This run uses the ASAP7 PDK with modified .lib files. The gates' delay, capacitance and power values were changed, so the results differ from those of the original ASAP7. The other PDK files (.lef, .gds, wire RC) are unchanged.

$ cat src/rtl/seq_check_rx.sv
// seq_check_rx: rdy/ack stream receiver that checks a counting sequence.
// Each beat is expected to equal the previous beat + 1 (mod 2^DW).
// The first beat is expected to equal INIT.
// After a mismatch the checker resyncs to the received value, so one bad beat
// costs exactly one error.
module seq_check_rx #(
    parameter int DW           = 4,
    parameter int NBEAT        = 10,
    parameter int INIT         = 0,
    parameter int STALL_PERIOD = 0
) (
    input  logic          clk,
    input  logic          rst,
    input  logic          i_start,
    input  logic          i_rdy,
    input  logic [DW-1:0] i_dat,
    output logic          o_ack,
    output logic          o_busy,
    output logic          o_done,
    output logic          o_err,
    output logic [7:0]    o_err_cnt,
    output logic [7:0]    o_beat_cnt,
    output logic [DW-1:0] o_last_dat
);

    typedef enum logic [1:0] {S_IDLE, S_RECV, S_DONE} state_t;

    localparam bit          STALL_EN   = (STALL_PERIOD >= 2);
    localparam logic [15:0] STALL_LAST = 16'(STALL_PERIOD - 1);

    state_t          state, nstate;
    logic [15:0]     stall_cnt;
    logic [DW-1:0]   expd;
    logic            xfer;
    logic            last_beat;

    // o_ack is already 0 outside RECV, so this is the whole transfer condition.
    assign xfer      = o_ack & i_rdy;
    assign last_beat = (o_beat_cnt == 8'(NBEAT - 1));

    // State register.
    always_ff @(posedge clk or negedge rst) begin
        if (!rst) state <= S_IDLE;
        else      state <= nstate;
    end

    // Next-state logic. DONE restarts exactly like IDLE. Start is ignored in RECV.
    always_comb begin
        nstate = state;
        case (state)
            S_IDLE:  if (i_start) nstate = S_RECV;
            S_RECV:  if (xfer && last_beat) nstate = S_DONE;
            S_DONE:  if (i_start) nstate = S_RECV;
            default: nstate = S_IDLE;
        endcase
    end

    // Outputs decoded from registered state only. ack never looks at i_rdy.
    always_comb begin
        o_ack  = 1'b0;
        o_busy = 1'b0;
        o_done = 1'b0;
        case (state)
            S_RECV: begin
                o_busy = 1'b1;
                o_ack  = !(STALL_EN && (stall_cnt == STALL_LAST));
            end
            S_DONE:  o_done = 1'b1;
            default: ;
        endcase
    end

    // Checker datapath: stall counter, expected value, result registers.
    always_ff @(posedge clk or negedge rst) begin
        if (!rst) begin
            stall_cnt  <= '0;
            expd       <= DW'(INIT);
            o_err      <= 1'b0;
            o_err_cnt  <= '0;
            o_beat_cnt <= '0;
            o_last_dat <= '0;
        end else if (state != S_RECV) begin
            stall_cnt <= '0;
            expd      <= DW'(INIT);
            if (i_start) begin
                o_err      <= 1'b0;
                o_err_cnt  <= '0;
                o_beat_cnt <= '0;
                o_last_dat <= '0;
            end
        end else begin
            if (STALL_EN)
                stall_cnt <= (stall_cnt == STALL_LAST) ? '0 : stall_cnt + 16'd1;
            if (xfer) begin
                o_last_dat <= i_dat;
                o_beat_cnt <= o_beat_cnt + 8'd1;
                expd       <= i_dat + DW'(1);
                if (i_dat != expd) begin
                    o_err <= 1'b1;
                    if (o_err_cnt != 8'hFF) o_err_cnt <= o_err_cnt + 8'd1;
                end
            end
        end
    end

endmodule
$ cat config.mk
export PLATFORM = asap7
export DESIGN_NAME = seq_check_rx
export DESIGN_NICKNAME = d
export VERILOG_FILES = /design/src/rtl/seq_check_rx.sv
export SDC_FILE = /design/constraint.sdc
export NUM_CORES = 1
export LEC_CHECK = 0
export BC_NLDM_LIB_FILES = /design/modified/asap7sc7p5t_AO_RVT_FF_nldm_211120.lib /design/modified/asap7sc7p5t_INVBUF_RVT_FF_nldm_220122.lib /design/modified/asap7sc7p5t_OA_RVT_FF_nldm_211120.lib /design/modified/asap7sc7p5t_SIMPLE_RVT_FF_nldm_211120.lib /design/modified/asap7sc7p5t_SEQ_RVT_FF_nldm_220123.lib
export CORE_MARGIN = 1
export CORE_UTILIZATION = 40
export CORNER = BC
export DETAILED_ROUTE_END_ITERATION = 10
export DONT_BUFFER_PORTS = 1
export GPL_TIMING_DRIVEN = 0
export PLACE_DENSITY = 0.64
export SLEW_MARGIN = 15
export SYNTH_ARGS = -nofsm -noshare
export SYNTH_HDL_FRONTEND = slang
export SYNTH_SLANG_ARGS = --single-unit
$ cat constraint.sdc
# times in ps, capacitances in fF
create_clock -name clk -period 160 [get_ports clk]
set_input_delay 32 -clock clk [delete_from_list [all_inputs] [get_ports clk]]
set_output_delay 32 -clock clk [all_outputs]
set_load 0.5 [all_outputs]
$ cat asap7_excerpts/config.mk
# Some lines of asap7/config.mk
# The design's config.mk overrides what is set with ?=.
export DONT_USE_CELLS          = *x1p*_ASAP7* *xp*_ASAP7*
export DONT_USE_CELLS          += SDF* ICG*
export PLACE_DENSITY ?= 0.60
export MIN_ROUTING_LAYER       ?= M2
export MIN_CLK_ROUTING_LAYER   ?= M4
export MAX_ROUTING_LAYER       ?= M7
$ cat asap7_excerpts/tech.lef
# Some lines of asap7/lef/asap7_tech_1x_201209.lef
LAYER M1
  TYPE ROUTING ;
  DIRECTION VERTICAL ;
  PITCH 0.036 ;
  WIDTH 0.018 ;
END M1
LAYER M2
  TYPE ROUTING ;
  DIRECTION HORIZONTAL ;
  WIDTH 0.018 ;
  PITCH 0.045 0.036 ;
END M2
LAYER M3
  TYPE ROUTING ;
  DIRECTION VERTICAL ;
  PITCH 0.036 ;
  WIDTH 0.018 ;
END M3
LAYER M4
  TYPE ROUTING ;
  DIRECTION HORIZONTAL ;
  PITCH 0.048 ;
  WIDTH 0.024 ;
END M4
LAYER M5
  TYPE ROUTING ;
  DIRECTION VERTICAL ;
  PITCH 0.048 ;
  WIDTH 0.024 ;
END M5
LAYER M6
  TYPE ROUTING ;
  DIRECTION HORIZONTAL ;
  PITCH 0.064 ;
  WIDTH 0.032 ;
END M6
LAYER M7
  TYPE ROUTING ;
  DIRECTION VERTICAL ;
  PITCH 0.064 ;
  WIDTH 0.032 ;
  TYPE ROUTING ;
  DIRECTION VERTICAL ;
END M7
# Some lines of asap7/lef/asap7sc7p5t_28_R_1x_220121a.lef
SITE asap7sc7p5t
  CLASS CORE ;
  SIZE 0.054 BY 0.270 ;
END asap7sc7p5t
$ cat asap7_excerpts/setRC.tcl
# Some lines of asap7/setRC.tcl
# Resistance in kohm and capacitance in fF, per um of wire. Final timing uses extracted values instead.
set_layer_rc -layer M2 -resistance 4.62311E-02 -capacitance 1.84542E-01
set_layer_rc -layer M3 -resistance 3.63251E-02 -capacitance 1.53955E-01
set_layer_rc -layer M4 -resistance 2.03083E-02 -capacitance 1.89434E-01
set_layer_rc -layer M5 -resistance 1.93005E-02 -capacitance 1.71593E-01
set_layer_rc -layer M6 -resistance 1.18619E-02 -capacitance 1.76146E-01
set_layer_rc -layer M7 -resistance 1.25311E-02 -capacitance 1.47030E-01
set_wire_rc -signal -resistance 3.23151E-02 -capacitance 1.73323E-01
set_wire_rc -clock -resistance 5.13971E-02 -capacitance 1.44549E-01
$ cat asap7_excerpts/modified/cells.lib
/* Modified .lib (not the original ASAP7 values) */
/* Excerpt of the modified library that the flow read. It holds, for a selection of cell families,
   the type with the most total area after synthesis (run 1). It also covers part of the worst setup
   path after layout (run 1). Some of that path's arcs have their delay table, with only the index
   points near the path's slews and loads. The other tables are samples, cut to their first index
   points. Units and nominal conditions, the same in each file, are given once. Other cells,
   attributes and tables are omitted. */
/* /design/modified/asap7sc7p5t_AO_RVT_FF_nldm_211120.lib (modified) */
library (asap7sc7p5t_AO_RVT_FF_nldm_211120) {
  delay_model : table_lookup;
  capacitive_load_unit (1,ff);
  leakage_power_unit : "1pW";
  time_unit : "1ps";
  voltage_unit : "1V";
  input_threshold_pct_fall : 50;
  input_threshold_pct_rise : 50;
  nom_voltage : 0.77;
  output_threshold_pct_fall : 50;
  output_threshold_pct_rise : 50;
  slew_lower_threshold_pct_fall : 10;
  slew_lower_threshold_pct_rise : 10;
  slew_upper_threshold_pct_fall : 90;
  slew_upper_threshold_pct_rise : 90;
  lu_table_template (delay_template_7x7_x1) {
    variable_1 : input_net_transition;
    variable_2 : total_output_net_capacitance;
  }
  cell (AO21x1_ASAP7_75t_R) {
    area : 0.08748;
    leakage_power () {
      value : 68.8927;
    }
    pin (Y) {
      direction : output;
      function : "(A1 * A2) + (B)";
      timing () {
        related_pin : "A1";
        timing_sense : positive_unate;
        timing_type : combinational;
        cell_rise (delay_template_7x7_x1) {
          index_1 ("5, 10, 20");
          index_2 ("0.72, 1.44, 2.88");
          values ( \
            "7.99858, 9.47414, 12.1171", \
            "8.5681, 10.0461, 12.6855", \
            "9.51106, 11.0161, 13.6836" \
          );
        }
      }
    }
    pin (A1) {
      direction : input;
      capacitance : 0.446406;
      rise_capacitance : 0.446406;
      fall_capacitance : 0.44035;
    }
    pin (A2) {
      direction : input;
      capacitance : 0.456605;
      rise_capacitance : 0.456605;
      fall_capacitance : 0.456481;
    }
    pin (B) {
      direction : input;
      capacitance : 0.456813;
      rise_capacitance : 0.451309;
      fall_capacitance : 0.456813;
    }
  }
}
/* /design/modified/asap7sc7p5t_INVBUF_RVT_FF_nldm_220122.lib (modified) */
library (asap7sc7p5t_INVBUF_RVT_FF_nldm_211120) {
  lu_table_template (delay_template_7x7_x1) {
    variable_1 : input_net_transition;
    variable_2 : total_output_net_capacitance;
  }
  power_lut_template (power_template_7x7_x1) {
    variable_1 : input_transition_time;
    variable_2 : total_output_net_capacitance;
  }
  cell (BUFx2_ASAP7_75t_R) {
    area : 0.0729;
    leakage_power () {
      value : 77.411;
    }
    pin (Y) {
      direction : output;
      function : "A";
      timing () {
        related_pin : "A";
        timing_sense : positive_unate;
        timing_type : combinational;
        cell_fall (delay_template_7x7_x1) {
          index_1 ("5, 10, 20, 40");
          index_2 ("1.44, 2.88, 5.76, 11.52");
          values ( \
            "8.97472, 10.4557, 13.0121, 17.6632", \
            "10.0721, 11.5542, 14.091, 18.7407", \
            "12.1663, 13.6542, 16.1928, 20.8142", \
            "15.3518, 16.9264, 19.5515, 24.2337" \
          );
        }
      }
    }
    pin (A) {
      direction : input;
      capacitance : 0.398159;
      rise_capacitance : 0.398159;
      fall_capacitance : 0.397927;
    }
  }
  cell (INVx1_ASAP7_75t_R) {
    area : 0.04374;
    leakage_power () {
      value : 23.4837;
    }
    pin (Y) {
      direction : output;
      function : "!A";
      timing () {
        related_pin : "A";
        timing_sense : negative_unate;
        timing_type : combinational;
        cell_fall (delay_template_7x7_x1) {
          index_1 ("20, 40, 80");
          index_2 ("1.44, 2.88, 5.76");
          values ( \
            "5.89292, 8.32816, 12.3245", \
            "7.54969, 10.8427, 15.8049", \
            "9.5845, 13.9322, 20.6636" \
          );
        }
      }
      internal_power () {
        related_pin : "A";
        rise_power (power_template_7x7_x1) {
          index_1 ("5, 10, 20");
          index_2 ("0.72, 1.44");
          values ( \
            "0.157675, 0.162391", \
            "0.151814, 0.154652", \
            "0.153861, 0.15497" \
          );
        }
      }
    }
    pin (A) {
      direction : input;
      capacitance : 0.615344;
      rise_capacitance : 0.61531;
      fall_capacitance : 0.615344;
    }
  }
}
/* /design/modified/asap7sc7p5t_OA_RVT_FF_nldm_211120.lib (modified) */
library (asap7sc7p5t_OA_RVT_FF_nldm_211120) {
  lu_table_template (delay_template_7x7_x1) {
    variable_1 : input_net_transition;
    variable_2 : total_output_net_capacitance;
  }
  power_lut_template (power_template_7x7_x1) {
    variable_1 : input_transition_time;
    variable_2 : total_output_net_capacitance;
  }
  cell (OA211x2_ASAP7_75t_R) {
    area : 0.11664;
    leakage_power () {
      value : 175.792;
    }
    pin (Y) {
      direction : output;
      function : "(A1 * B * C) + (A2 * B * C)";
      timing () {
        related_pin : "A1";
        timing_sense : positive_unate;
        timing_type : combinational;
        cell_rise (delay_template_7x7_x1) {
          index_1 ("5, 10, 20");
          index_2 ("1.44, 2.88");
          values ( \
            "17.4231, 20.0191", \
            "18.7008, 21.2108", \
            "21.1609, 23.7317" \
          );
        }
      }
      internal_power () {
        related_pin : "C";
        when : "(!A1 * A2 * B)";
        rise_power (power_template_7x7_x1) {
          index_1 ("5, 10, 20");
          index_2 ("1.44, 2.88, 5.76");
          values ( \
            "0.266058, 0.273013, 0.283719", \
            "0.263591, 0.270311, 0.281108", \
            "0.260528, 0.266206, 0.269517" \
          );
        }
      }
    }
    pin (A1) {
      direction : input;
      capacitance : 0.416698;
      rise_capacitance : 0.413212;
      fall_capacitance : 0.416698;
    }
    pin (A2) {
      direction : input;
      capacitance : 0.439223;
      rise_capacitance : 0.438952;
      fall_capacitance : 0.439223;
    }
    pin (B) {
      direction : input;
      capacitance : 0.336503;
      rise_capacitance : 0.336503;
      fall_capacitance : 0.331324;
    }
    pin (C) {
      direction : input;
      capacitance : 0.344391;
      rise_capacitance : 0.344391;
      fall_capacitance : 0.338139;
    }
  }
}
/* /design/modified/asap7sc7p5t_SIMPLE_RVT_FF_nldm_211120.lib (modified) */
library (asap7sc7p5t_SIMPLE_RVT_FF_nldm_250407) {
  lu_table_template (delay_template_7x7) {
    variable_1 : input_net_transition;
    variable_2 : total_output_net_capacitance;
  }
  cell (AND3x1_ASAP7_75t_R) {
    area : 0.08748;
    cell_leakage_power : 63.1927;
    leakage_power () {
      value : 63.1927;
    }
    pin (Y) {
      direction : output;
      function : "(A * B * C)";
      timing () {
        related_pin : "A";
        timing_sense : positive_unate;
        timing_type : combinational;
        cell_rise (delay_template_7x7) {
          index_1 ("5, 10, 20");
          index_2 ("0.72, 1.44");
          values ( \
            "13.6292, 15.8443", \
            "14.7158, 16.9186", \
            "16.8696, 19.0839" \
          );
        }
      }
    }
    pin (A) {
      direction : input;
      capacitance : 0.542257;
      rise_capacitance : 0.54151;
      fall_capacitance : 0.542257;
    }
    pin (B) {
      direction : input;
      capacitance : 0.508331;
      rise_capacitance : 0.508331;
      fall_capacitance : 0.499059;
    }
    pin (C) {
      direction : input;
      capacitance : 0.535696;
      rise_capacitance : 0.535696;
      fall_capacitance : 0.525787;
    }
  }
  cell (NAND2x1_ASAP7_75t_R) {
    area : 0.08748;
    cell_leakage_power : 78.1344;
    leakage_power () {
      value : 78.1344;
    }
    pin (Y) {
      direction : output;
      function : "(!A) + (!B)";
    }
    pin (A) {
      direction : input;
      capacitance : 0.992662;
      rise_capacitance : 0.992662;
      fall_capacitance : 0.961685;
    }
    pin (B) {
      direction : input;
      capacitance : 0.994106;
      rise_capacitance : 0.992625;
      fall_capacitance : 0.994106;
    }
  }
  cell (NAND2x2_ASAP7_75t_R) {
    area : 0.1458;
    pin (Y) {
      direction : output;
      function : "(!A) + (!B)";
      timing () {
        related_pin : "B";
        timing_sense : negative_unate;
        timing_type : combinational;
        cell_rise (delay_template_7x7) {
          index_1 ("20, 40");
          index_2 ("5.76, 11.52");
          values ( \
            "16.8955, 24.4731", \
            "22.2599, 31.1414" \
          );
        }
      }
    }
    pin (A) {
      direction : input;
      capacitance : 1.93116;
      rise_capacitance : 1.93116;
      fall_capacitance : 1.87329;
    }
    pin (B) {
      direction : input;
      capacitance : 2.04402;
      rise_capacitance : 2.04051;
      fall_capacitance : 2.04402;
    }
  }
  cell (NOR2x1_ASAP7_75t_R) {
    area : 0.08748;
    cell_leakage_power : 38.992;
    leakage_power () {
      value : 38.992;
    }
    pin (Y) {
      direction : output;
      function : "(!A * !B)";
      timing () {
        related_pin : "A";
        timing_sense : negative_unate;
        timing_type : combinational;
        cell_rise (delay_template_7x7) {
          index_1 ("5, 10");
          index_2 ("0.72, 1.44, 2.88");
          values ( \
            "3.43221, 4.3878, 6.2568", \
            "4.04871, 5.0348, 6.91315" \
          );
        }
      }
    }
    pin (A) {
      direction : input;
      capacitance : 1.04586;
      rise_capacitance : 1.01064;
      fall_capacitance : 1.04586;
    }
    pin (B) {
      direction : input;
      capacitance : 1.06002;
      rise_capacitance : 1.06002;
      fall_capacitance : 1.05814;
    }
  }
  cell (OR3x1_ASAP7_75t_R) {
    area : 0.08748;
    cell_leakage_power : 115.035;
    leakage_power () {
      value : 115.035;
    }
    pin (Y) {
      direction : output;
      function : "(A) + (B) + (C)";
      timing () {
        related_pin : "A";
        timing_sense : positive_unate;
        timing_type : combinational;
        cell_rise (delay_template_7x7) {
          index_1 ("5, 10, 20");
          index_2 ("0.72, 1.44");
          values ( \
            "5.29233, 6.39503", \
            "6.03787, 7.14196", \
            "7.05621, 8.1762" \
          );
        }
      }
    }
    pin (A) {
      direction : input;
      capacitance : 0.444513;
      rise_capacitance : 0.444513;
      fall_capacitance : 0.443678;
    }
    pin (B) {
      direction : input;
      capacitance : 0.416967;
      rise_capacitance : 0.408993;
      fall_capacitance : 0.416967;
    }
    pin (C) {
      direction : input;
      capacitance : 0.439462;
      rise_capacitance : 0.430551;
      fall_capacitance : 0.439462;
    }
  }
  cell (TIEHIx1_ASAP7_75t_R) {
    area : 0.04374;
    cell_leakage_power : 1.30592;
    leakage_power () {
      value : 1.30592;
    }
    pin (H) {
      direction : output;
      function : "1";
    }
  }
  cell (XOR2x2_ASAP7_75t_R) {
    area : 0.16038;
    cell_leakage_power : 145.102;
    leakage_power () {
      value : 145.102;
    }
    pin (Y) {
      direction : output;
      function : "(A * !B) + (!A * B)";
      timing () {
        related_pin : "A";
        timing_sense : non_unate;
        timing_type : combinational;
        cell_rise (delay_template_7x7) {
          index_1 ("5, 10");
          index_2 ("1.44, 2.88, 5.76");
          values ( \
            "17.8379, 19.8343, 23.2327", \
            "18.971, 20.9705, 24.3683" \
          );
        }
      }
    }
    pin (A) {
      direction : input;
      capacitance : 0.726953;
      rise_capacitance : 0.670665;
      fall_capacitance : 0.726953;
    }
    pin (B) {
      direction : input;
      capacitance : 0.78967;
      rise_capacitance : 0.78967;
      fall_capacitance : 0.784896;
    }
  }
}
/* /design/modified/asap7sc7p5t_SEQ_RVT_FF_nldm_220123.lib (modified) */
library (asap7sc7p5t_SEQ_RVT_FF_nldm_220123) {
  lu_table_template (delay_template_7x7) {
    variable_1 : input_net_transition;
    variable_2 : total_output_net_capacitance;
  }
  power_lut_template (passive_power_template_7x1) {
    variable_1 : input_transition_time;
  }
  cell (DFFASRHQNx1_ASAP7_75t_R) {
    area : 0.37908;
    leakage_power () {
      value : 242.152;
    }
    pin (QN) {
      direction : output;
      function : "IQN";
      timing () {
        related_pin : "CLK";
        timing_sense : non_unate;
        timing_type : rising_edge;
        cell_fall (delay_template_7x7) {
          index_1 ("10, 20");
          index_2 ("1.44, 2.88, 5.76");
          values ( \
            "34.0021, 39.1185, 46.9192", \
            "36.2669, 41.3903, 49.1913" \
          );
        }
      }
    }
    pin (CLK) {
      direction : input;
      capacitance : 0.422648;
      rise_capacitance : 0.422648;
      fall_capacitance : 0.422485;
      internal_power () {
        when : "(!D * !RESETN * !SETN * !QN)";
        rise_power (passive_power_template_7x1) {
          index_1 ("5, 10, 20");
          values ( \
            "0.237495, 0.234059, 0.23073" \
          );
        }
      }
    }
    pin (D) {
      direction : input;
      capacitance : 0.52368;
      rise_capacitance : 0.52368;
      fall_capacitance : 0.521229;
    }
    pin (RESETN) {
      direction : input;
      capacitance : 0.674444;
      rise_capacitance : 0.674444;
      fall_capacitance : 0.672255;
    }
    pin (SETN) {
      direction : input;
      capacitance : 0.978146;
      rise_capacitance : 0.976172;
      fall_capacitance : 0.978146;
    }
    ff (IQN,IQNN) {
      clear : "!SETN";
      clocked_on : "CLK";
      next_state : "!D";
      preset : "!RESETN";
    }
  }
}
The following results are with the modified .lib, not the original.
### After elaboration in Yosys (flattened, before gate mapping)

Index checks and enable logic that the tools add are counted.

* register bits: 27
* input bits: 8
* output and inout port bits: 24
* word-level logic and storage cells: 50

* add/subtract/negate cells: 3
* equality and inequality tests: 9
* mux-type cells: 21
* bitwise operators: 1
* reduce and logical (&&, ||, !) cells: 10

Operator list (number)
* $mux 8: 7
* $mux 4: 5
* $add 8x1->8 const B: 2
* $eq 8x4->1 const B: 1
* $ne 8x8->1 const B: 1
* $mux 1: 6
* $reduce_bool 2->1: 3
* $add 4x1->4 const B: 1
* $mux 2: 2
* $ne 2x1->1 const B: 2
* $ne 2x2->1 const B: 2
* $ne 4x4->1: 1
* $pmux 2 s2: 1
* $reduce_and 2->1: 2
* $reduce_and 4->1: 1
* $reduce_and 3->1: 1
* $eq 2x1->1 const B: 1
* $eq 2x2->1 const B: 1
* $logic_not 2->1: 1
* $reduce_or 2->1: 1
* $and 1x1->1: 1
* $logic_and 1x1->1: 1

### Logic depth before layout (Yosys ltp)

Gate-level depths: netlist (run 1).

* depth after elaboration: 6
* mapped depth: 7
* depth with buffers taken out: 5

### Worst setup path after synthesis (run 1)

No wires, ideal clock.

* path type: reg-to-reg
* start: register o_err_cnt[1]
* end: register o_err_cnt[1]
* library setup time: 12.4 ps
* arrival: 121.6 ps
* required time: 147.6 ps
* path slack: 26.0 ps
* stages on the path, launching flop included: 7
* path buffers: 1
* clock period less this slack: 134.0 ps
* cells stage by stage: DFFASRHQNx1 > BUFx6f > OR3x1 > OR4x1 > OR4x2 > OA211x2 > OAI22x1

* word-level cells in the longest chain between the ends: 5
* elaborated cells between the ends (all ways): 8
* those cells by class: 1 x add/sub; 1 x eq/ne; 4 x mux; 2 x reduce/logical

Ends and longest elaborated chain
* start, declared: RTL line 21 `output logic [7:0] o_err_cnt,`
* start signal, assigned: RTL line 100 `if (o_err_cnt != 8'hFF) o_err_cnt <= o_err_cnt + 8'd1;`
* $add 8x1->8: RTL line 100
* $mux 8: RTL line 100
* $mux 8: RTL line 98 `if (i_dat != expd) begin`
* $mux 8: RTL line 94 `if (xfer) begin`
* $mux 8: RTL line 82 `end else if (state != S_RECV) begin`

Several ways; a longest one is shown, not always the timed one. The select of a mux whose other input is x is not followed.
A chain may end at the register's enable or synchronous reset.

### Final worst setup path (run 1)

* start: register state[1]
* end: output port o_busy

* word-level cells in the longest chain between the ends: 2

Ends and longest elaborated chain
* start, declared: RTL line 31 `state_t state, nstate;`
* start signal, assigned: RTL line 44 `else state <= nstate;`
* $eq 2x1->1
* $mux 1
* end, declared: RTL line 18 `output logic o_busy,`

No other way between the ends.

### The excerpt's cells in the synthesized netlist (run 1)

Instances and area
* DFFASRHQNx1: number 27, area 10.235 µm²
* INVx1: number 30, area 1.312 µm²
* OA211x2: number 9, area 1.050 µm²
* BUFx2: number 14, area 1.021 µm²
* XOR2x2: number 5, area 0.802 µm²
* AND3x1: number 9, area 0.787 µm²
* NAND2x1: number 9, area 0.787 µm²
* AO21x1: number 8, area 0.700 µm²
* OR3x1: number 5, area 0.437 µm²
* NOR2x1: number 4, area 0.350 µm²
* NAND2x2: number 1, area 0.146 µm²
* TIEHIx1: number 1, area 0.044 µm²
* types not in the excerpt (20): number 45, area 5.511 µm²
* all cells: number 167, area 23.182 µm²

### Slew, load and delay along the final worst setup path (run 1)

Loads are pin plus wire capacitance. Wire resistance can move a delay away from a plain table lookup.

* path type: reg-to-output
* launch clock arrival: 22.6 ps

Arcs
* DFFASRHQNx1: timing arc CLK to QN, edges rise to fall, input wire delay 0.0 ps, input transition 19.2 ps, output load 3.88 fF, arc delay 43.8 ps
* NAND2x2: timing arc B to Y, edges fall to rise, input wire delay 0.3 ps, input transition 26.6 ps, output load 6.08 fF, arc delay 18.9 ps
* INVx1: timing arc A to Y, edges rise to fall, input wire delay 0.4 ps, input transition 24.5 ps, output load 3.69 fF, arc delay 9.9 ps
* BUFx2: timing arc A to Y, edges fall to fall, input wire delay 0.2 ps, input transition 13.9 ps, output load 6.17 fF, arc delay 14.6 ps
* BUFx2: timing arc A to Y, edges fall to fall, input wire delay 1.6 ps, input transition 14.1 ps, output load 0.64 fF, arc delay 10.1 ps

* arrival: 122.4 ps
* required time: 128.0 ps
* path slack: 5.6 ps

The following results are with the modified .lib, not the original.
==> results of run 1 <==
-- power by group through the flow --
stage | Clock, mW | Sequential (mW) | Combinational, mW
floorplan | 0 | 0.300 | 0.441
global placement | 0 | 0.308 | 0.480
detailed placement | 0 | 0.308 | 0.483
CTS | 0.105 | 0.304 | 0.489
global route | 0.110 | 0.306 | 0.523
finish | 0.102 | 0.301 | 0.494
-- kinds of logic (layout without fill, tap and decap cells) --
family          Yosys count  after routing  share of synthesized area
simple gates             46             46                      0.194
compound gates           36             36                      0.180
buf+inv                  47             54                      0.113
flops                    27             27                      0.442
xor+xnor                 10             10                     0.0698
other cells               1             27                    0.00189
-- registers in the layout, summed over array words and instances, names as in the netlist --
register    flops
state           2
o_err_cnt       8
o_beat_cnt      8
expd            4
o_err           1
o_last_dat      4
-- per-stage QoR --
stage	hold slack, ps	worst slack, ps	std cells	util
2_1_floorplan	18.3	26.0	193	-
3_3_place_gp	18.8	21.1	247	0.470
3_5_place_dp	18.9	21.3	247	0.470
4_1_cts	0.425	2.62	252	0.477
5_1_grt	4.74	0.687	254	0.480
6_report	6.04	5.57	254	0.480
-- critical path, stage by stage (launching register included) --
cell and delay [ps]:
DFFASRHQNx1_ASAP7_75t_R 44, NAND2x2_ASAP7_75t_R 19, INVx1_ASAP7_75t_R 10, BUFx2_ASAP7_75t_R 15
BUFx2_ASAP7_75t_R 10
-- per-layer routing --
layer  GRT usage  wire length [um]  up-vias
M1             -                 -      578
M2         0.117               155      831
M3         0.104               170       94
M4        0.0265                41       26
M5        0.0210                22        0
M6             0                 0        0
M7             0                 0        -
-- path summary, 6_finish.rpt --
path	depth (start not counted)	slack, ps	start	endpoint
min in group asynchronous	1	12	rst	o_last_dat[3]$_DFFE_PN0P_
worst max register to register	6	18	expd[3]$_DFFE_PN0P_	o_err_cnt[5]$_DFFE_PN0P_
worst max-delay path	4	6	state[1]$_DFFE_PN0P_	o_busy
max in group asynchronous	1	135	rst	o_err$_DFFE_PN0P_
worst min-delay path	1	6	i_start	state[0]$_DFFE_PN0P_
worst min register to register	1	32	o_err_cnt[5]$_DFFE_PN0P_	o_err_cnt[5]$_DFFE_PN0P_
-- repair_timing --
| item | in CTS | in global routing |
|---|---|---|
| hold buffers | 1 | 1 |
| endpoints found under the hold margin | 27 | 1 |
| setup buffers | 0 | 1 |
| setup endpoints to repair | 0 | 1 |
-- cell usage in the layout, fill, tap and decap left out, types with 3 or more instances in the layout --
cell type,instances
INVx1_ASAP7_75t_R,30
AND2x2_ASAP7_75t_R,6
NOR2x1_ASAP7_75t_R,4
AO32x1_ASAP7_75t_R,5
TIEHIx1_ASAP7_75t_R,27
XNOR2x2_ASAP7_75t_R,4
OA211x2_ASAP7_75t_R,9
AOI21x1_ASAP7_75t_R,3
OR4x1_ASAP7_75t_R,3
OAI22x1_ASAP7_75t_R,5
OR2x2_ASAP7_75t_R,3
NAND2x1_ASAP7_75t_R,9
OR3x1_ASAP7_75t_R,5
AO21x1_ASAP7_75t_R,8
BUFx2_ASAP7_75t_R,19
XOR2x2_ASAP7_75t_R,5
AND3x1_ASAP7_75t_R,9
DFFASRHQNx1_ASAP7_75t_R,27
-- final cells by class --
type	count	area share
inverters	31	0.0518
repair buffers	3	0.00882
multi-input cells	92	0.389
clock buffers	4	0.0121
well taps	54	0.0595
plain buffers	16	0.0474
tie cells	27	0.0447
flip-flops and latches	27	0.387
==> key figures, run 1 <==
Synthesis
  – Leading cell types by count after synthesis: INVx1_ASAP7_75t_R (30), DFFASRHQNx1_ASAP7_75t_R (27), BUFx2_ASAP7_75t_R (14)
  – Post-synthesis instance area: 23.2 um2
  – Average cell area after synthesis: 0.139 um2
  – Area share of the largest cell type after synthesis: 0.442
  – Synth top area cells: DFFASRHQNx1_ASAP7_75t_R (44%), INVx1_ASAP7_75t_R (5.7%), OA211x2_ASAP7_75t_R (4.5%)
  – Cells after Synth: 167
  – Number of distinct library cells after synthesis: 32
  – Most frequently used flop master after synthesis: DFFASRHQNx1_ASAP7_75t_R
  – Synthesis-stage register bit count: 27
  – Yosys warns: 1
  – Sequential fraction of the synthesis area: 0.442
  – Top-count cell post-synth: INVx1_ASAP7_75t_R
  – Cell type contributing the most total cell area after synthesis: DFFASRHQNx1_ASAP7_75t_R
  – Async set or reset register ratio after synthesis: 1.00

Die
  – Die height: 9.61 um
  – Chip width: 9.61 um
  – Total number of placement rows: 27
  – Core box area: 55.1 um2
  – Number of placed I/O pins: 32
  – Initial core utilization: 0.421
  – Area of the die: 92.4 um2

Pwr
  – Net switching fraction of the power: 0.399
  – VDD IR max: 6940 uV
  – Part of the power in registers: 0.336
  – Design Power: 0.897 mW
  – Combinational fraction of design power: 0.551
  – Internal power: 0.539 mW
  – Power density over cell area: 33,900 nW/um2
  – Part of the power in the clock network: 0.113
  – Sw Pwr: 0.358 mW
  – Leak: 14.5 nW

Placement
  – Port buffer count: 0
  – Area after DPL: 25.9 um2
  – Placer congestion estimate: 0.511
  – Dpl hpwl: 295 um

Clock network
  – Post-cts sizing count: 0
  – Clock network latency to the later pin of the worst-skew pair: 23 ps
  – Root Driver: BUFx2_ASAP7_75t_R
  – Clock tree from TritonCTS: built
  – TritonCTS buffer count: 3
  – CTS H-tree depth: 1
  – Clock slew at reported path FFs: 19 ps
  – CTS sink count: 27
  – Clock tree buffer depth: 2

Critical path
  – Highest fanout seen on the critical path: 11
  – Data arrival time of the worst path: 122 ps
  – Nature of the critical path startpoint: register
  – Type of the worst setup path: register to primary output
  – Kind of end point of the critical path: primary output
  – Required time worst endpoint: 128 ps

GRT
  – Global-route wire length before repair: 629 um
  – Vias in the first global route: 1,391
  – Global-route congestion overflow total: 0
  – Total Routing Usage GR: 0.0546
  – Pin count of the biggest net entering global routing: 28

Timing
  – RSZ-0062 raised after global routing: false
  – Worst Tran Pin Value: 53.5 ps
  – Peak Freq: 6480 MHz
  – Final number of max-transition violations: 0
  – Period utilization: 0.965
  – Final-layout setup total negative slack: 0 ps
  – Period minus WS final: 154 ps
  – Max transition margin: 0.833
  – Final-report hold violation count: 0
  – Largest clock skew in the final design: 2.07 ps
  – Number of failing setup endpoints in the final timing report: 0

Layout
  – Layout Area Growth over Synthesis: 14.1%
  – Number of nets in the layout: 209
  – Filler cells: 294
  – Cell area after layout: 26.4 um2
  – Area of the multi-input gates: 10.3 um2
  – Diode count: 0
  – Sequential cell area: 10.2 um2
  – Ratio of cells with drive above 1 in the final layout: 0.290

Job
  – Number of max-cap violations: 0

Routing
  – Drt drc: 0
  – Number of iterations in the first detailed-routing pass: 2
  – Vias post-DR: 1,529
  – Drt wl/cell: 1.54 um
  – Via density per instance: 6.02
  – Antenna-violating nets left: 0
  – Total wirelength of the detailed-routed design: 390 um
  – Detailed router's first-iteration violation count: 34

Status
  – Status: finished clean

Hold path
  – Type of the tightest min-delay check: input port to register
Note: power is estimated with default switching activity, not from simulation.
==> run 2: changes to the inputs <==
- CORE_ASPECT_RATIO: unset -> 0.75
The following results are with the modified .lib, not the original.
==> run 2 against run 1 <==
Compared with the run above:
- critical path depth up 1
- die area increased by 0.36%
- hold slack better by 1.0 ps
- sequential cell count is the same
- sequential power barely moved
- power increased by 0.21%
- first-iteration DRC count shrank 56%
- final cell count shrank 2.4%
- register-to-register slack hardly changed
- sequential share of layout area increased by 0.26 points
- core utilization fell by 1.6 points
- combinational power is essentially flat
- critical path type unchanged
==> key figures, run 2 (same netlist as run 1, synthesis figures left out) <==
GRT
  – Pin count of the biggest net entering global routing: 28
  – Global-route wire length before repair: 660 um
  – Vias in the first global route: 1,403
  – Routing usage on M3: 0.106
  – GR M4 Demand/Resource: 0.0320
  – Global routing usage on M2: 0.124
  – Global-route congestion overflow total: 0
  – Global routing's busiest layer: M2
  – Total Routing Usage GR: 0.0562

Clock network
  – Clock slew at reported path FFs: 19 ps
  – Clock tree buffer depth: 2
  – Root Driver: BUFx2_ASAP7_75t_R
  – Clock network latency to the later pin of the worst-skew pair: 24 ps
  – CTS sink count: 27
  – Clock tree from TritonCTS: built
  – TritonCTS buffer count: 3
  – CTS H-tree depth: 1

Routing
  – Antenna-violating nets left: 0
  – Drt wl/cell: 1.65 um
  – Number of iterations in the first detailed-routing pass: 3
  – Total wirelength of the detailed-routed design: 409 um
  – Detailed router's first-iteration violation count: 15
  – Vias post-DR: 1,570
  – Drt drc: 0
  – Via density per instance: 6.33

Pwr
  – Sw Pwr: 0.360 mW
  – Combinational fraction of design power: 0.547
  – Design Power: 0.899 mW
  – Power density over cell area: 34,200 nW/um2
  – VDD IR max: 6300 uV
  – Part of the power in the clock network: 0.115
  – Net switching fraction of the power: 0.401
  – Leak: 14.5 nW
  – Internal power: 0.539 mW
  – Part of the power in registers: 0.338

Status
  – Status: finished clean

Critical path
  – Required time worst endpoint: 128 ps
  – Highest fanout seen on the critical path: 11
  – Nature of the critical path startpoint: register
  – Type of the worst setup path: register to primary output
  – Data arrival time of the worst path: 122 ps
  – Kind of end point of the critical path: primary output

Layout
  – Ratio of cells with drive above 1 in the final layout: 0.290
  – Filler cells: 313
  – Commonest non-fill, non-tap cells in the layout: INVx1_ASAP7_75t_R (30), DFFASRHQNx1_ASAP7_75t_R (27), TIEHIx1_ASAP7_75t_R (27)
  – Number of nets in the layout: 209
  – Layout Area Growth over Synthesis: 13.3%
  – Biggest regs: o_beat_cnt: 8 flops, o_err_cnt: 8 flops
  – Most common cell after layout, fill and taps aside: INVx1_ASAP7_75t_R
  – Utilization after layout: 0.463
  – Number of non-filler instances in the completed layout: 248
  – Diode count: 0
  – Cell area after layout: 26.3 um2

Die
  – Number of placed I/O pins: 32
  – Chip width: 10.8 um
  – Area of the die: 92.7 um2
  – Die height: 8.59 um
  – Initial core utilization: 0.409
  – Total number of placement rows: 24
  – Core box area: 56.7 um2

Hold path
  – Type of the tightest min-delay check: input port to register

Timing
  – Final-report hold violation count: 0
  – Number of failing setup endpoints in the final timing report: 0
  – Worst Tran Pin Value: 52.8 ps
  – Period minus WS final: 154 ps
  – Max transition margin: 0.835
  – Period utilization: 0.963
  – Largest clock skew in the final design: 2.46 ps
  – Peak Freq: 6490 MHz
  – RSZ-0062 raised after global routing: false
  – Final number of max-transition violations: 0
  – Final-layout setup total negative slack: 0 ps

Placement
  – Placer congestion estimate: 0.535
  – Total instance count after detailed placement: 241
  – Area after DPL: 25.7 um2
  – Dpl hpwl: 306 um
  – Port buffer count: 0

Job
  – Number of max-cap violations: 0
==> run 2: cell counts in the layout (fill, tap and decap cells not counted) <==
No cell type changed its count.
==> run 2: layer usage <==
layer,routed length [um],up-vias
M5,17,0
M6,0,0
M4,53,24
M2,159,880
M3,179,88
M7,0,-
M1,-,578
==> run 2: timing repair <==
item                                    CTS  global route
endpoints found under the setup margin    0             1
hold endpoints to repair                 28             0
setup buffers                             0             1
hold buffers                              2             0
resized for setup                         0             0
==> run 2: final cells by class <==
class / instances / area (um2) / area share
multi-input combinational: 92 / 10.3 / 0.391
sequential: 27 / 10.2 / 0.390
tap: 48 / 1.40 / 0.0533
inverter: 31 / 1.37 / 0.0522
buffer: 16 / 1.25 / 0.0477
tie: 27 / 1.18 / 0.0449
clock buffer: 4 / 0.321 / 0.0122
timing repair buffer: 3 / 0.233 / 0.00888
==> run 2: final timing paths <==
kind                                     startpoint                       end  slack (ps)  depth (start not counted)
max                            state[0]$_DFFE_PN0P_                    o_busy           6                          5
min                                         i_start      state[0]$_DFFE_PN0P_           7                          1
max reg2reg                o_err_cnt[0]$_DFFE_PN0P_  o_err_cnt[3]$_DFFE_PN0P_          18                          5
min reg2reg                o_err_cnt[5]$_DFFE_PN0P_  o_err_cnt[5]$_DFFE_PN0P_          33                          1
max in group asynchronous                       rst      state[0]$_DFFE_PN0P_         136                          1
min in group asynchronous                       rst  o_err_cnt[4]$_DFFE_PN0P_          13                          1
==> run 2: worst max-delay path, cell delays in order (launching register included) <==
cell                     delay, ps
DFFASRHQNx1_ASAP7_75t_R         39
INVx1_ASAP7_75t_R                9
NAND2x2_ASAP7_75t_R             15
INVx1_ASAP7_75t_R               10
BUFx2_ASAP7_75t_R               15
BUFx2_ASAP7_75t_R               10
==> run 2: power by group through the flow <==
stage	sequential (mW)	clock (mW)	combinational, mW
finish	0.304	0.103	0.492
global route	0.310	0.110	0.523
CTS	0.305	0.107	0.491
detailed placement	0.310	0	0.484
global placement	0.308	0	0.482
floorplan	0.300	0	0.441
==> run 2: per-stage QoR <==
step,setup slack (ps),hold slack (ps)
6_report,5.90,7.08
5_1_grt,0.0999,5.62
4_1_cts,3.70,6.11
3_5_place_dp,20.3,19.2
3_3_place_gp,19.9,19.3
2_1_floorplan,26.0,18.3
==> run 3: changes to the inputs <==
- PLACE_DENSITY: 0.64 -> 0.66
- clock period: 160 -> 135 ps (I/O delays scaled with it)
The following results are with the modified .lib, not the original.
==> run 3 against run 2 <==
Compared with the run above:
- largest power group unchanged
- sequential share of layout area shrank 1.7 points
- core utilization grew 2.2 points
- via count grew 1.9%
- final cell count grew 5.2%
- non-clock buffer count grew 13
- critical endpoint is now o_err_cnt[5]$_DFFE_PN0P_
- clock skew grew 0.94 ps
- critical path depth grew 1
- hold slack lost 5.2 ps
==> key figures, run 3 (same netlist as run 1, synthesis figures left out) <==
Critical path
  – Required time worst endpoint: 150 ps
  – Data arrival time of the worst path: 147 ps
  – Type of the worst setup path: register to register
  – Cells along the critical path: BUFx6f -> OR3x1 -> OR4x1 -> OR4x2 -> OA211x2 -> OAI22x1
  – Nature of the critical path startpoint: register
  – Path length in cells of the critical path: 6
  – Highest fanout seen on the critical path: 7
  – Launch point of the critical path: o_err_cnt[1]$_DFFE_PN0P_
  – Cell class contributing the biggest share of worst-path delay: simple AND/OR/NAND/NOR gates
  – Delay of the slowest cell on the worst path: 34 ps
  – Master of the slowest instance on the critical path: DFFASRHQNx1_ASAP7_75t_R
  – Launching point of the worst reg2reg path: o_err_cnt[1]$_DFFE_PN0P_
  – Crit path buf inv count: 1
  – Kind of end point of the critical path: register
  – Depth of the worst register-to-register path: 6

Routing
  – Number of iterations in the first detailed-routing pass: 3
  – Vias post-DR: 1,600
  – Via density per instance: 6.13
  – Antenna-violating nets left: 0
  – Drt drc: 0
  – Total wirelength of the detailed-routed design: 421 um
  – Drt wl/cell: 1.61 um
  – Detailed router's first-iteration violation count: 24

Placement
  – Port buffer count: 0
  – Total instance count after detailed placement: 241
  – Placer congestion estimate: 0.536
  – Worst slack, placed: -4.80 ps
  – Dpl hpwl: 315 um
  – Area after DPL: 25.7 um2

Timing
  – Worst Tran Pin Value: 52.2 ps
  – Number of failing setup endpoints in the final timing report: 0
  – Largest clock skew in the final design: 3.40 ps
  – Peak Freq: 7580 MHz
  – Final-report hold violation count: 0
  – Final number of max-transition violations: 0
  – Final-layout setup total negative slack: 0 ps
  – Period utilization: 0.977
  – RSZ-0062 raised after global routing: true
  – Period minus WS final: 132 ps
  – Minimum setup slack in the final design: 3.08 ps
  – Max transition margin: 0.837

GRT
  – Pin count of the biggest net entering global routing: 28
  – Global-route congestion overflow total: 0
  – Global-route wire length before repair: 667 um
  – Vias in the first global route: 1,437
  – Total Routing Usage GR: 0.0568

Layout
  – Ratio of cells with drive above 1 in the final layout: 0.338
  – Biggest regs: o_beat_cnt: 8 flops, o_err_cnt: 8 flops
  – Number of nets in the layout: 222
  – Number of non-filler instances in the completed layout: 261
  – Commonest non-fill, non-tap cells in the layout: INVx1_ASAP7_75t_R (29), DFFASRHQNx1_ASAP7_75t_R (27), TIEHIx1_ASAP7_75t_R (27)
  – Cell area after layout: 27.5 um2
  – Diode count: 0
  – Filler cells: 338
  – Layout Area Growth over Synthesis: 18.6%
  – Most common cell after layout, fill and taps aside: INVx1_ASAP7_75t_R

Die
  – Initial core utilization: 0.409
  – Core box area: 56.7 um2
  – Chip width: 10.8 um
  – Number of placed I/O pins: 32
  – Area of the die: 92.7 um2
  – Total number of placement rows: 24
  – Die height: 8.59 um

Clock network
  – CTS sink count: 27
  – Clock tree from TritonCTS: built
  – CTS H-tree depth: 1
  – TritonCTS buffer count: 3
  – Clock slew at reported path FFs: 21 ps
  – Root Driver: BUFx2_ASAP7_75t_R
  – Clock tree buffer depth: 2
  – Clock network latency to the later pin of the worst-skew pair: 24 ps

Pwr
  – VDD IR max: 7420 uV
  – Leak: 15.8 nW
  – Design Power: 1.13 mW
  – Power density over cell area: 41,200 nW/um2

Hold path
  – Start point of the worst min-delay path: i_start
  – Hold Path Stages: 1
  – Type of the tightest min-delay check: input port to register

Status
  – Status: finished clean

Job
  – Number of max-cap violations: 0
run 3: cell count changes in the layout (fill, tap and decap cells not counted):
cell                previous run  this run
BUFx2_ASAP7_75t_R             19        17
BUFx4_ASAP7_75t_R              1         0
INVx1_ASAP7_75t_R             30        29
BUFx6f_ASAP7_75t_R             1         2
INVx2_ASAP7_75t_R              1         3
BUFx3_ASAP7_75t_R              2        15
BUFx4f_ASAP7_75t_R             0         1
run 3: through the flow:
stage / util / hold WS (ps)
global placement: 0.454 / 14.5
CTS: 0.477 / 1.12
detailed placement: 0.454 / 14.4
floorplan: - / 13.3
global route: 0.485 / 0.337
finish: 0.485 / 1.86
run 3: worst paths after layout:
path	to	slack [ps]
setup / recovery	o_err_cnt[5]$_DFFE_PN0P_	3
hold / removal	state[0]$_DFFE_PN0P_	2
setup reg to reg	o_err_cnt[5]$_DFFE_PN0P_	3
hold reg to reg	o_err_cnt[5]$_DFFE_PN0P_	33
max in group asynchronous	o_err$_DFFE_PN0P_	116
min in group asynchronous	expd[0]$_DFFE_PN0P_	8
run 3: final cells by class:
| type | count | area (um2) | share of cell area |
|---|---|---|---|
| Timing Repair Buffer | 16 | 1.37 | 0.0498 |
| Clock buffer | 3 | 0.219 | 0.00795 |
| Inverter | 31 | 1.39 | 0.0504 |
| Tap cell | 48 | 1.40 | 0.0509 |
| Clock inverter | 1 | 0.0583 | 0.00212 |
| Tie cell | 27 | 1.18 | 0.0429 |
| Sequential cell | 27 | 10.2 | 0.372 |
| Buffer | 16 | 1.37 | 0.0498 |
| Multi-Input combinational cell | 92 | 10.3 | 0.374 |
run 3: what timing repair did:
item	in CTS	in global routing
hold buffers	2	0
setup endpoints to repair	6	5
pin swaps	6	2
hold endpoints to repair	28	0
setup buffers	10	4
resized for setup	1	5
run 3: power by group:
group          leakage, nW  switching [mW]  internal, mW
logic                 11.9           0.298         0.373
registers             3.77          0.0684         0.283
clock network        0.140          0.0805        0.0302
total                 15.8           0.447         0.686
run 3: per-layer routing:
layer | GRT usage | up-vias | wire length (um)
M1 | - | 604 | -
M2 | 0.129 | 894 | 166
M3 | 0.106 | 79 | 196
M4 | 0.0297 | 23 | 40
M5 | 0.0139 | 0 | 17
M6 | 0 | 0 | 0
M7 | 0 | - | 0
